--- src/rtl/p4_adder_resp.sv ---
// Responder for the P4 adder request/response protocol: {a,b,cin} in, {s,cout,ovf} out.
// Latency: a response is valid two edges after its request is accepted, counting the accept edge; one result per cycle.
// Backpressure: a two-entry pipeline (stage 1 + output). in_ready drops when both are full and out_ready is low.
//
// Ports:
//   clk, rst             rising-edge clock, synchronous active-high reset
//   in_valid/in_ready    request handshake carrying a, b, cin
//   out_valid/out_ready  response handshake carrying s, cout, ovf
//   txn_cnt              number of retired responses, wraps at 2^CNT_W
module p4_adder_resp #(
  parameter int NBIT  = 32,
  parameter int CNT_W = 16
) (
  input  logic             clk,
  input  logic             rst,
  input  logic             in_valid,
  output logic             in_ready,
  input  logic [NBIT-1:0]  a,
  input  logic [NBIT-1:0]  b,
  input  logic             cin,
  output logic             out_valid,
  input  logic             out_ready,
  output logic [NBIT-1:0]  s,
  output logic             cout,
  output logic             ovf,
  output logic [CNT_W-1:0] txn_cnt
);

  localparam int LO = NBIT / 2;
  localparam int HI = NBIT - LO;

  // Stage-1 payload: low half already summed, high half carried raw together
  // with the carry into it. The operand sign bits are kept separately so the
  // overflow test does not have to reach back into the high-half operands.
  typedef struct packed {
    logic [LO-1:0] lo_sum;
    logic          c_mid;
    logic [HI-1:0] a_hi;
    logic [HI-1:0] b_hi;
    logic          a_msb;
    logic          b_msb;
  } st1_t;

  st1_t            v1_dat;
  logic            v1;
  logic            ld2;
  logic            adv1;
  logic            acc;
  logic            retire;
  logic [LO:0]     lo_full;
  logic [HI:0]     hi_full;
  logic [NBIT-1:0] s_nxt;
  logic            ovf_nxt;

  // Output register can take stage 1 when it is empty or being drained this
  // cycle; stage 1 can take a new request when it is empty or moving on.
  // This gives the out_ready -> in_ready combinational path and lets a
  // retire and a load happen in the same cycle without a bubble.
  assign ld2      = v1 && (!out_valid || out_ready);
  assign adv1     = !v1 || ld2;
  assign in_ready = adv1 && !rst;
  assign acc      = in_valid && in_ready;
  assign retire   = out_valid && out_ready;

  assign lo_full = {1'b0, a[LO-1:0]} + {1'b0, b[LO-1:0]} + {{LO{1'b0}}, cin};
  assign hi_full = {1'b0, v1_dat.a_hi} + {1'b0, v1_dat.b_hi} + {{HI{1'b0}}, v1_dat.c_mid};
  assign s_nxt   = {hi_full[HI-1:0], v1_dat.lo_sum};
  assign ovf_nxt = (v1_dat.a_msb == v1_dat.b_msb) && (s_nxt[NBIT-1] != v1_dat.a_msb);

  always_ff @(posedge clk) begin
    if (rst) begin
      v1     <= 1'b0;
      v1_dat <= '0;
    end else if (acc) begin
      v1            <= 1'b1;
      v1_dat.lo_sum <= lo_full[LO-1:0];
      v1_dat.c_mid  <= lo_full[LO];
      v1_dat.a_hi   <= a[NBIT-1:LO];
      v1_dat.b_hi   <= b[NBIT-1:LO];
      v1_dat.a_msb  <= a[NBIT-1];
      v1_dat.b_msb  <= b[NBIT-1];
    end else if (ld2) begin
      v1 <= 1'b0;
    end
  end

  // Data outputs only change on a load, so they stay stable while stalled
  // and keep their last value after the response retires.
  always_ff @(posedge clk) begin
    if (rst) begin
      out_valid <= 1'b0;
      s         <= '0;
      cout      <= 1'b0;
      ovf       <= 1'b0;
    end else if (ld2) begin
      out_valid <= 1'b1;
      s         <= s_nxt;
      cout      <= hi_full[HI];
      ovf       <= ovf_nxt;
    end else if (retire) begin
      out_valid <= 1'b0;
    end
  end

  always_ff @(posedge clk) begin
    if (rst) begin
      txn_cnt <= '0;
    end else if (retire) begin
      txn_cnt <= txn_cnt + CNT_W'(1);
    end
  end

endmodule

--- config.mk ---
export PLATFORM = ihp-sg13g2
export DESIGN_NAME = p4_adder_resp
export DESIGN_NICKNAME = d
export VERILOG_FILES = /design/src/rtl/p4_adder_resp.sv
export SDC_FILE = /design/constraint.sdc
export NUM_CORES = 1
export LEC_CHECK = 0
export BUFFER_PORTS_ARGS = -buffer_cell sg13g2_buf_4
export CORE_MARGIN = 20
export CORE_UTILIZATION = 51
export DETAILED_ROUTE_END_ITERATION = 12
export GPL_TIMING_DRIVEN = 0
export HOLD_SLACK_MARGIN = 0.1
export PLACE_DENSITY = 0.88
export SETUP_SLACK_MARGIN = 0.15
export SYNTH_ARGS = -nofsm -noshare
export SYNTH_HDL_FRONTEND = slang
export SYNTH_SLANG_ARGS = --single-unit
--- constraint.sdc ---
create_clock -name clk -period 2 [get_ports clk]
set_input_delay 0 -clock clk [delete_from_list [all_inputs] [get_ports clk]]
set_output_delay 0 -clock clk [all_outputs]
set_load 0.01 [all_outputs]
==> impl_metrics.ini, run 1 <==
[setup_path]
critical_path.startpoint = v1_dat[34]$_SDFFE_PP0P_
critPathMaxStageDelay_ns = 0.25
r2r_setup_slack_ns = -0.34
endpoint = cout$_SDFFE_PP0P_
r2r_cells = 14
cp_top_family = compound AO/OA/AOI/OAI gates
crit_chain = o21ai_1, buf_2, a21o_1, a22oi_1, buf_4, or2_1, buf_8, a221oi_1, o21ai_1, nand4_1, and3_2, o21ai_1, a21oi_1, a221oi_1
crit_slowest_cell = nand4_1
critPathBufInv = 3
crit_arrival_ns = 2.50
cp-end-kind = flop
crit_path_max_fanout = 6
r2r_start = v1_dat[34]$_SDFFE_PP0P_
crit_cells = 14
r2r-end = cout$_SDFFE_PP0P_
critPathRequiredTime_ns = 2.15
path_class = flop to flop
crit_top_cell = o21ai_1
startpoint_type = flop

[die]
die_y_um = 185
ioPinCount = 121
n_tap_cell = 0
core_um2 = 20200
rows = 37
initial_core_util = 0.530
fp.dieArea_um2 = 34200
die_x_um = 185

[yosys]
ys_seq_area_frac = 0.462
netlist_top_cells_area = dfrbpq_1, nand2_1, xnor2_1
synth.most_common_cell = nand2_1
yosysUniqueCellTypes = 31
syn_inst = 707
avgSynthCellArea_um2 = 15.2
synthDominantCellAreaShare = 0.462
synth.top_cells.by_count = nand2_1, dfrbpq_1, o21ai_1, nor2_1, a21oi_1
synth_area_um2 = 10700
synth_flop_cell = dfrbpq_1
yosys.area.top_type = dfrbpq_1
ys_ff_latch = 101
yosys_warnings = 1

[drt]
wl_per_cell_um = 28.7
vias = 6840
drt-vias-per-instance = 6.13
drc_errors = 0
ant_nets = 0
first_pass_iters = 5
drt_wl_total_mm = 32.0
drt_iter0_drc = 726

[sta]
max_freq_mhz = 427
final-setup-viol-count = 9
slew_viol_final = 0
final.min_clock_period_ns = 2.34
period_share = 1.17
worst_slack_ns = -0.344
rsz0062_at_grt = yes
slew_headroom = 0.891
skew_ns = 0.00452
hold_viol_final = 0
fanout_violations = 1
worst_slew_pin_slew_ns = 0.274

[cts]
cts_buffers = 17
cts_tree = built
cts.clk_slew.worst_paths_ns = 0.03
clockBufferDepth = 2
htree_levels = 4
clk_latency_ns = 0.30
cts_root_buf = buf_8
cts_sinks = 101

[global_route]
grt_pass1_vias = 6571
antenna_found_initial = 0
overflow = 0
grtUsageTotal = 0.121
grt_pass1_wl_mm = 46.6
grt_max_degree = 17

[cells_and_area]
antenna_cells = 0
utilization = 0.792
areaGrowthSynthToFinish_pct = 49.4
fin_cells = 1115
layout.nets = 1175
drive_gt1_frac = 0.168

[place]
dpl.hpwl_mm = 18.6
gp_congestion = 0.534
io_buffers = 117
dp_cells = 954

[worst_hold_path]
hold_path.class = input port to flop

[pwr]
power_density_nw_per_um2 = 353
p_leak_nw = 419
ir_worst_vdd_v = 0.00946

[outcome]
violations = fanout limit, setup timing
outcome = complete, but fails checks

[flow_run]
cap_violations = 0
## through the flow
stage / setup TNS, ns / area, um2 / worst slack [ns] / hold WS [ns] / total power (W)
2_1_floorplan: 0 / 11400 / 0.159 / 0.0945 / 0.00332
3_3_place_gp: -0.0786 / 13100 / -0.0605 / 0.161 / 0.00353
3_5_place_dp: -0.214 / 13400 / -0.110 / 0.164 / 0.00357
4_1_cts: -0.00759 / 15700 / -0.00506 / 0.103 / 0.00556
5_1_grt: -2.85 / 16000 / -0.438 / 0.135 / 0.00580
6_report: -2.16 / 16000 / -0.344 / 0.143 / 0.00565
## area by class of cell
class / count / area (um2)
fillers: 712 / 4200
repair buffers: 280 / 3600
multi-input cells: 539 / 5390
clock buffers: 17 / 749
flip-flops and latches: 101 / 4960
plain buffers: 49 / 432
inverters: 17 / 92.5
tie cells: 101 / 733
clock inverters: 11 / 59.9
## worst reg2reg max path, stage by stage (launching register included)
cell	delay, ns
dfrbpq_2	0.21
o21ai_1	0.09
buf_2	0.10
a21o_1	0.13
a22oi_1	0.16
buf_4	0.15
or2_1	0.08
buf_8	0.08
a221oi_1	0.10
o21ai_1	0.23
nand4_1	0.25
and3_2	0.19
o21ai_1	0.16
a21oi_1	0.11
a221oi_1	0.14
## flip-flops by register name, summed over array words and instances (netlist names)
signal     count
s_nxt         16
v1_dat        33
cout           1
txn_cnt       16
out_valid      1
ovf            1
s             32
v1             1
## cell families after synthesis
group / Yosys count / synth area share
and+or+nand+nor: 305 / 0.243
xor gates and xnor gates: 77 / 0.104
buffers and inverters: 66 / 0.0454
AOI/OAI and AO/OA: 157 / 0.145
DFF: 101 / 0.462
other: 1 / 0.000677
## routing by layer
metal | track usage | vias to the layer above | wire, um
Metal4 | 0.0245 | 2 | 3930
Metal2 | 0.320 | 3136 | 16000
Metal3 | 0.161 | 545 | 12100
Metal5 | 0 | - | 29
Metal1 | - | 3157 | -
## cell usage in the layout (no fill, tap or decap), drive strengths merged
| cell type | Yosys | layout |
|---|---|---|
| buf | 49 | 270 |
| nand2 | 111 | 111 |
| tiehi | 1 | 101 |
| dfrbpq | 101 | 101 |
| dlygate4sd3 | 0 | 75 |
| o21ai | 65 | 65 |
| nor2 | 62 | 62 |
| a21oi | 57 | 57 |
| xnor2 | 51 | 51 |
| nand2b | 32 | 32 |
| inv | 17 | 28 |
| xor2 | 26 | 26 |
| a21o | 19 | 19 |
| nor3 | 18 | 18 |
| nand3 | 16 | 16 |
| nand3b | 16 | 16 |
| or2 | 13 | 13 |
| and2 | 12 | 12 |
| a221oi | 9 | 9 |
| a22oi | 7 | 7 |
| nand4 | 6 | 6 |
| nor4 | 5 | 5 |
| or3 | 4 | 4 |
| and3 | 4 | 4 |
| nor2b | 3 | 3 |
| and4 | 2 | 2 |
| or4 | 1 | 1 |
| dlygate4sd2 | 0 | 1 |
## worst min path at each step
stage	slack, ns	startpoint	to	cells after the start
after floorplan	0.09	in_valid	v1$_SDFFE_PP0P_	2
after global placement	0.16	b[17]	v1_dat[3]$_SDFFE_PP0P_	3
after detailed placement	0.16	a[28]	v1_dat[30]$_SDFFE_PP0P_	3
after CTS	0.10	a[13]	v1_dat[34]$_SDFFE_PP0P_	4
after global routing	0.14	a[13]	v1_dat[34]$_SDFFE_PP0P_	4
final	0.14	a[13]	v1_dat[34]$_SDFFE_PP0P_	4
## timing repair
item	CTS	global route
hold endpoints to repair	59	0
gates resized for setup	13	31
hold buffers	77	0
setup buffers	34	23
endpoints found under the setup margin	8	30
pin swaps	26	36
## report_power, final
part | internal [W] | total [W] | switching, W
Clock | 0.00121 | 0.00185 | 0.000631
Sequential | 0.00289 | 0.00296 | 0.0000648
Combinational | 0.000427 | 0.000846 | 0.000419
Total | 0.00453 | 0.00565 | 0.00112
(Power assumes the default switching activity.)
==> run 2: changes to the inputs <==
Settings changed: CORE_MARGIN 20 to 25.
==> run 2 against run 1 <==
  * The run still ends with fanout limit, setup timing unresolved
  * Clock-buffer cell count stayed put
  * Utilization grew 0.54 points
  * Combinational power is 3.0% higher
  * Via count is 1.7% higher
  * Largest power group unchanged
  * Highest routed layer unchanged
==> impl_metrics.ini, run 2 (synthesized netlist as in run 1, its figures left out) <==
[outcome]
outcome = complete, but fails checks
violations = fanout limit, setup timing

[sta]
rsz0062_at_grt = yes
final-setup-viol-count = 8
setup_tns_ns = -2.58
max_freq_mhz = 422
skew_ns = 0.00440
hold_viol_final = 0
final.min_clock_period_ns = 2.37
period_share = 1.19
fanout_violations = 1
slew_headroom = 0.856
worst_slack_ns = -0.370
slew_viol_final = 0
worst_slew_pin_slew_ns = 0.360

[global_route]
grt_pass1_wl_mm = 47.4
grtUsageTotal = 0.107
grt_pass1_vias = 6538
grt_max_degree = 17
antenna_found_initial = 0
overflow = 0

[drt]
drc_errors = 0
wl_per_cell_um = 30.2
drt_wl_total_mm = 33.8
vias = 6957
ant_nets = 0
drt_iter0_drc = 852
drt-vias-per-instance = 6.21
first_pass_iters = 5

[setup_path]
r2r-end = s[31]$_SDFFE_PP0P_
r2r_start = v1_dat[18]$_SDFFE_PP0P_
r2r_setup_slack_ns = -0.37
crit_cells = 16
endpoint = s[31]$_SDFFE_PP0P_
crit_slowest_cell = dfrbpq_2
critPathBufInv = 5
critPathMaxStageDelay_ns = 0.22
cp_top_family = compound AO/OA/AOI/OAI gates
crit_chain = o21ai_1, buf_1, a21o_1, a22oi_1, buf_4, or2_1, buf_8, a221oi_1, buf_1, o21ai_1, nand4_1, and3_2, buf_1, nor2_1, a21oi_1, nor3_1
path_class = flop to flop
crit_top_cell = buf_1
r2r_cells = 16
cp-end-kind = flop
critPathRequiredTime_ns = 2.16
crit_path_max_fanout = 5
crit_arrival_ns = 2.53
critical_path.startpoint = v1_dat[18]$_SDFFE_PP0P_
startpoint_type = flop

[die]
core_um2 = 20200
initial_core_util = 0.530
die_x_um = 195
ioPinCount = 121
die_y_um = 195
fp.dieArea_um2 = 38000
n_tap_cell = 0
rows = 37

[pwr]
power_density_nw_per_um2 = 353
p_leak_nw = 422
ir_worst_vdd_v = 0.0185

[place]
gp_congestion = 0.528
dp_slack_ns = -0.0954
dpl.hpwl_mm = 19.4
io_buffers = 117

[cells_and_area]
final_common_cell = buf_4
areaGrowthSynthToFinish_pct = 50.4
layout.nets = 1180
largestRegisters = v1_dat x33, s x32
largest_register_ffs = 33
drive_gt1_frac = 0.166
largest-register = v1_dat
utilization = 0.798
final_cell_mix = buf_4, buf_1, nand2_1
antenna_cells = 0

[cts]
clk_latency_ns = 0.30
cts_buffers = 17
cts_root_buf = buf_8
clockBufferDepth = 2
cts_sinks = 101
cts.clk_slew.worst_paths_ns = 0.03
htree_levels = 4
cts_tree = built

[flow_run]
cap_violations = 0

[worst_hold_path]
hold_path.class = input port to flop
==> run 2: cell count changes in the layout (fill, tap and decap cells not counted), sizes merged <==
cell | before | now
buf | 270 | 272
dlygate4sd3 | 75 | 79
dlygate4sd2 | 1 | 0
==> run 2: final cells by class <==
| cell class | instances | area (um2) |
|---|---|---|
| flip-flops and latches | 101 | 4960 |
| fillers | 671 | 4090 |
| multi-input cells | 539 | 5370 |
| inverters | 17 | 92.5 |
| clock inverters | 11 | 59.9 |
| repair buffers | 285 | 3720 |
| tie cells | 101 | 733 |
| clock buffers | 17 | 749 |
| plain buffers | 49 | 432 |
==> run 2: worst min path at each step <==
| stage | startpoint | depth (start not counted) | to | slack, ns |
|---|---|---|---|---|
| after global placement | b[16] | 3 | v1_dat[2]$_SDFFE_PP0P_ | 0.16 |
| after CTS | b[4] | 4 | s_nxt[4]$_SDFFE_PP0P_ | 0.11 |
| final | b[4] | 4 | s_nxt[4]$_SDFFE_PP0P_ | 0.15 |
| after global routing | b[4] | 4 | s_nxt[4]$_SDFFE_PP0P_ | 0.15 |
| after floorplan | in_valid | 2 | v1$_SDFFE_PP0P_ | 0.09 |
| after detailed placement | a[21] | 3 | v1_dat[23]$_SDFFE_PP0P_ | 0.16 |
==> run 2: timing repair <==
action | in CTS | in global routing
gates resized for setup | 16 | 31
setup buffers | 42 | 17
pin swaps | 25 | 30
hold endpoints to repair | 59 | 0
setup endpoints to repair | 9 | 42
hold buffers | 79 | 0
==> run 2: per-layer routing <==
metal | GRT usage | wire length, um | vias to the layer above
Metal1 | - | - | 3172
Metal2 | 0.287 | 16500 | 3212
Metal3 | 0.148 | 12700 | 553
Metal4 | 0.0114 | 4450 | 20
Metal5 | 0 | 48 | -
==> run 2: tightest hold or removal path, stage by stage <==
cell     delay [ns]
buf_1          0.13
xor2_1         0.12
xnor2_1        0.10
o21ai_1        0.06
==> run 2: power by group <==
| group | switching [W] | internal, W |
|---|---|---|
| registers | 0.0000657 | 0.00289 |
| clock network | 0.000650 | 0.00121 |
| logic | 0.000431 | 0.000439 |
==> run 2: through the flow <==
step	area (um2)	cells	power (W)	hold WS, ns
2_1_floorplan	11400	807	0.00332	0.0945
3_3_place_gp	13100	924	0.00354	0.159
3_5_place_dp	13400	954	0.00357	0.162
4_1_cts	15900	1103	0.00557	0.108
5_1_grt	16100	1120	0.00583	0.147
6_report	16100	1120	0.00569	0.150
==> run 3: changes to the inputs <==
--- a/config.mk
+++ b/config.mk
@@ -8,3 +8,3 @@
 export BUFFER_PORTS_ARGS = -buffer_cell sg13g2_buf_4
-export CORE_MARGIN = 25
+export CORE_MARGIN = 18
 export CORE_UTILIZATION = 51
==> constraint.sdc (replaced) <==
create_clock -name clk -period 2 [get_ports clk]
set_input_delay 0.1 -clock clk [delete_from_list [all_inputs] [get_ports clk]]
set_output_delay 0.1 -clock clk [all_outputs]
set_load 0.01 [all_outputs]
==> run 3 against run 2 <==
  * Combinational power decreased by 14%
  * Sequential power about the same
  * Critical path type unchanged
  * Highest routed layer unchanged
  * Die area decreased by 14%
  * Worst hold slack got worse by 0.048 ns
  * Non-clock buffer count decreased by 35
  * Design area decreased by 3.3%
  * Via count decreased by 10%
  * Fmax increased by 5.3%
  * Sequential share of layout area increased by 1.0 points
  * The run still ends with fanout limit, setup timing unresolved
  * Clock skew increased by 0.015 ns
==> impl_metrics.ini, run 3 (synthesized netlist as in run 1, its figures left out) <==
[place]
dpl.hpwl_mm = 17.8
dp_cells = 954
io_buffers = 117
post_dp_cell_area_um2 = 13400
gp_congestion = 0.526

[cells_and_area]
utilization = 0.751
final_common_cell = buf_4
final_cell_mix = buf_4, nand2_1, tiehi
layout.nets = 1145
largestRegisters = v1_dat x33, s x32
largest_register_ffs = 33
fin_cells = 1085
fin_area_um2 = 15600
largest-register = v1_dat
antenna_cells = 0
drive_gt1_frac = 0.160
areaGrowthSynthToFinish_pct = 45.4

[drt]
drc_errors = 0
vias = 6249
drt-vias-per-instance = 5.76
first_pass_iters = 5
drt_wl_total_mm = 26.6
wl_per_cell_um = 24.5
ant_nets = 0
drt_iter0_drc = 540

[sta]
setup_tns_ns = -1.41
skew_ns = 0.0195
final-setup-viol-count = 7
worst_slew_pin_slew_ns = 0.270
hold_viol_final = 0
max_freq_mhz = 444
slew_viol_final = 0
slew_headroom = 0.892
worst_slack_ns = -0.251
final.min_clock_period_ns = 2.25
period_share = 1.13
fanout_violations = 1
rsz0062_at_grt = yes

[pwr]
internal_power_w = 0.00448
p_sw_w = 0.00104
swShare = 0.189
pwr-share-seq = 0.534
p_leak_nw = 461
share_comb_of_total_power = 0.135
power_density_nw_per_um2 = 355
ir_worst_vdd_v = 0.00708
clkPwrFrac = 0.331

[die]
rows = 38
ioPinCount = 121
core_um2 = 20800
die_x_um = 181
die_y_um = 181
fp.dieArea_um2 = 32700
initial_core_util = 0.516
n_tap_cell = 0

[worst_hold_path]
hold_path.class = input port to flop

[setup_path]
cp-end-kind = flop
crit_slowest_cell = dfrbpq_2
startpoint_type = flop
critPathRequiredTime_ns = 2.17
crit_path_max_fanout = 5
crit_arrival_ns = 2.42
crit_top_cell = buf_1
critPathMaxStageDelay_ns = 0.22
path_class = flop to flop

[cts]
cts_tree = built
cts_root_buf = buf_8
cts.clk_slew.worst_paths_ns = 0.03
clockBufferDepth = 2
cts_buffers = 17
cts_sinks = 101
htree_levels = 4
clk_latency_ns = 0.31

[outcome]
violations = fanout limit, setup timing
outcome = complete, but fails checks

[global_route]
grt_max_degree = 17
grt_pass1_wl_mm = 39.6
grtUsageTotal = 0.104
overflow = 0
antenna_found_initial = 0
grt_pass1_vias = 6116

[flow_run]
cap_violations = 0
run 3: cell types whose count changed in the layout (fill, tap and decap cells not counted), sizes merged:
cell	change
dlygate4sd3	-17
buf	-18
run 3: area by class of cell:
type	instances	area, um2
Timing Repair Buffer	250	3260
Inverter	17	92.5
Tie cell	101	733
Clock inverter	11	59.9
Multi-Input combinational cell	539	5330
Fill cell	830	5170
Sequential cell	101	4960
Buffer	49	394
Clock buffer	17	749
run 3: what timing repair did:
item | in CTS | in global routing
endpoints found under the setup margin | 8 | 42
hold buffers | 47 | 15
resized for setup | 5 | 24
setup buffers | 30 | 11
pin swaps | 22 | 28
hold endpoints to repair | 45 | 11
run 3: final timing paths:
kind | start | to | slack, ns | cells past startpoint
setup reg to reg | v1_dat[2]$_SDFFE_PP0P_ | s[17]$_SDFFE_PP0P_ | -0.25 | 25
setup / recovery | v1_dat[2]$_SDFFE_PP0P_ | s[17]$_SDFFE_PP0P_ | -0.25 | 25
hold reg to reg | s[16]$_SDFFE_PP0P_ | s[16]$_SDFFE_PP0P_ | 0.30 | 2
hold / removal | a[7] | s_nxt[7]$_SDFFE_PP0P_ | 0.10 | 4
run 3: stage by stage:
| stage | setup slack, ns | power (W) | hold WS (ns) |
|---|---|---|---|
| floorplan | 0.159 | 0.00332 | 0.195 |
| global route | -0.448 | 0.00570 | 0.0789 |
| detailed placement | -0.100 | 0.00357 | 0.264 |
| global placement | -0.0679 | 0.00353 | 0.260 |
| finish | -0.251 | 0.00553 | 0.102 |
| CTS | -0.0549 | 0.00547 | 0.102 |
run 3: critical path: cells and delay by family, from the launching register on:
| kind | cells | cell delay (ns) |
|---|---|---|
| AND/OR/NAND/NOR | 2 | 0.16 |
| flip-flops | 1 | 0.22 |
| AO/OA/AOI/OAI | 2 | 0.23 |
| XOR/XNOR | 1 | 0.13 |
| buffers and inverters | 20 | 1.37 |
run 3: per-layer routing:
layer	track usage	up-vias	wire length, um	part of all wire
Metal4	0.00793	12	1840	0.069
Metal5	0	-	60	0.0023
Metal2	0.269	2850	13800	0.52
Metal1	-	3086	-	-
Metal3	0.154	301	10900	0.41
run 3: power by group through the flow:
stage / Clock (W) / Combinational (W) / Sequential (W)
floorplan: 0 / 0.000362 / 0.00296
global placement: 0 / 0.000569 / 0.00296
detailed placement: 0 / 0.000600 / 0.00297
CTS: 0.00185 / 0.000679 / 0.00295
global route: 0.00194 / 0.000811 / 0.00296
finish: 0.00183 / 0.000745 / 0.00295
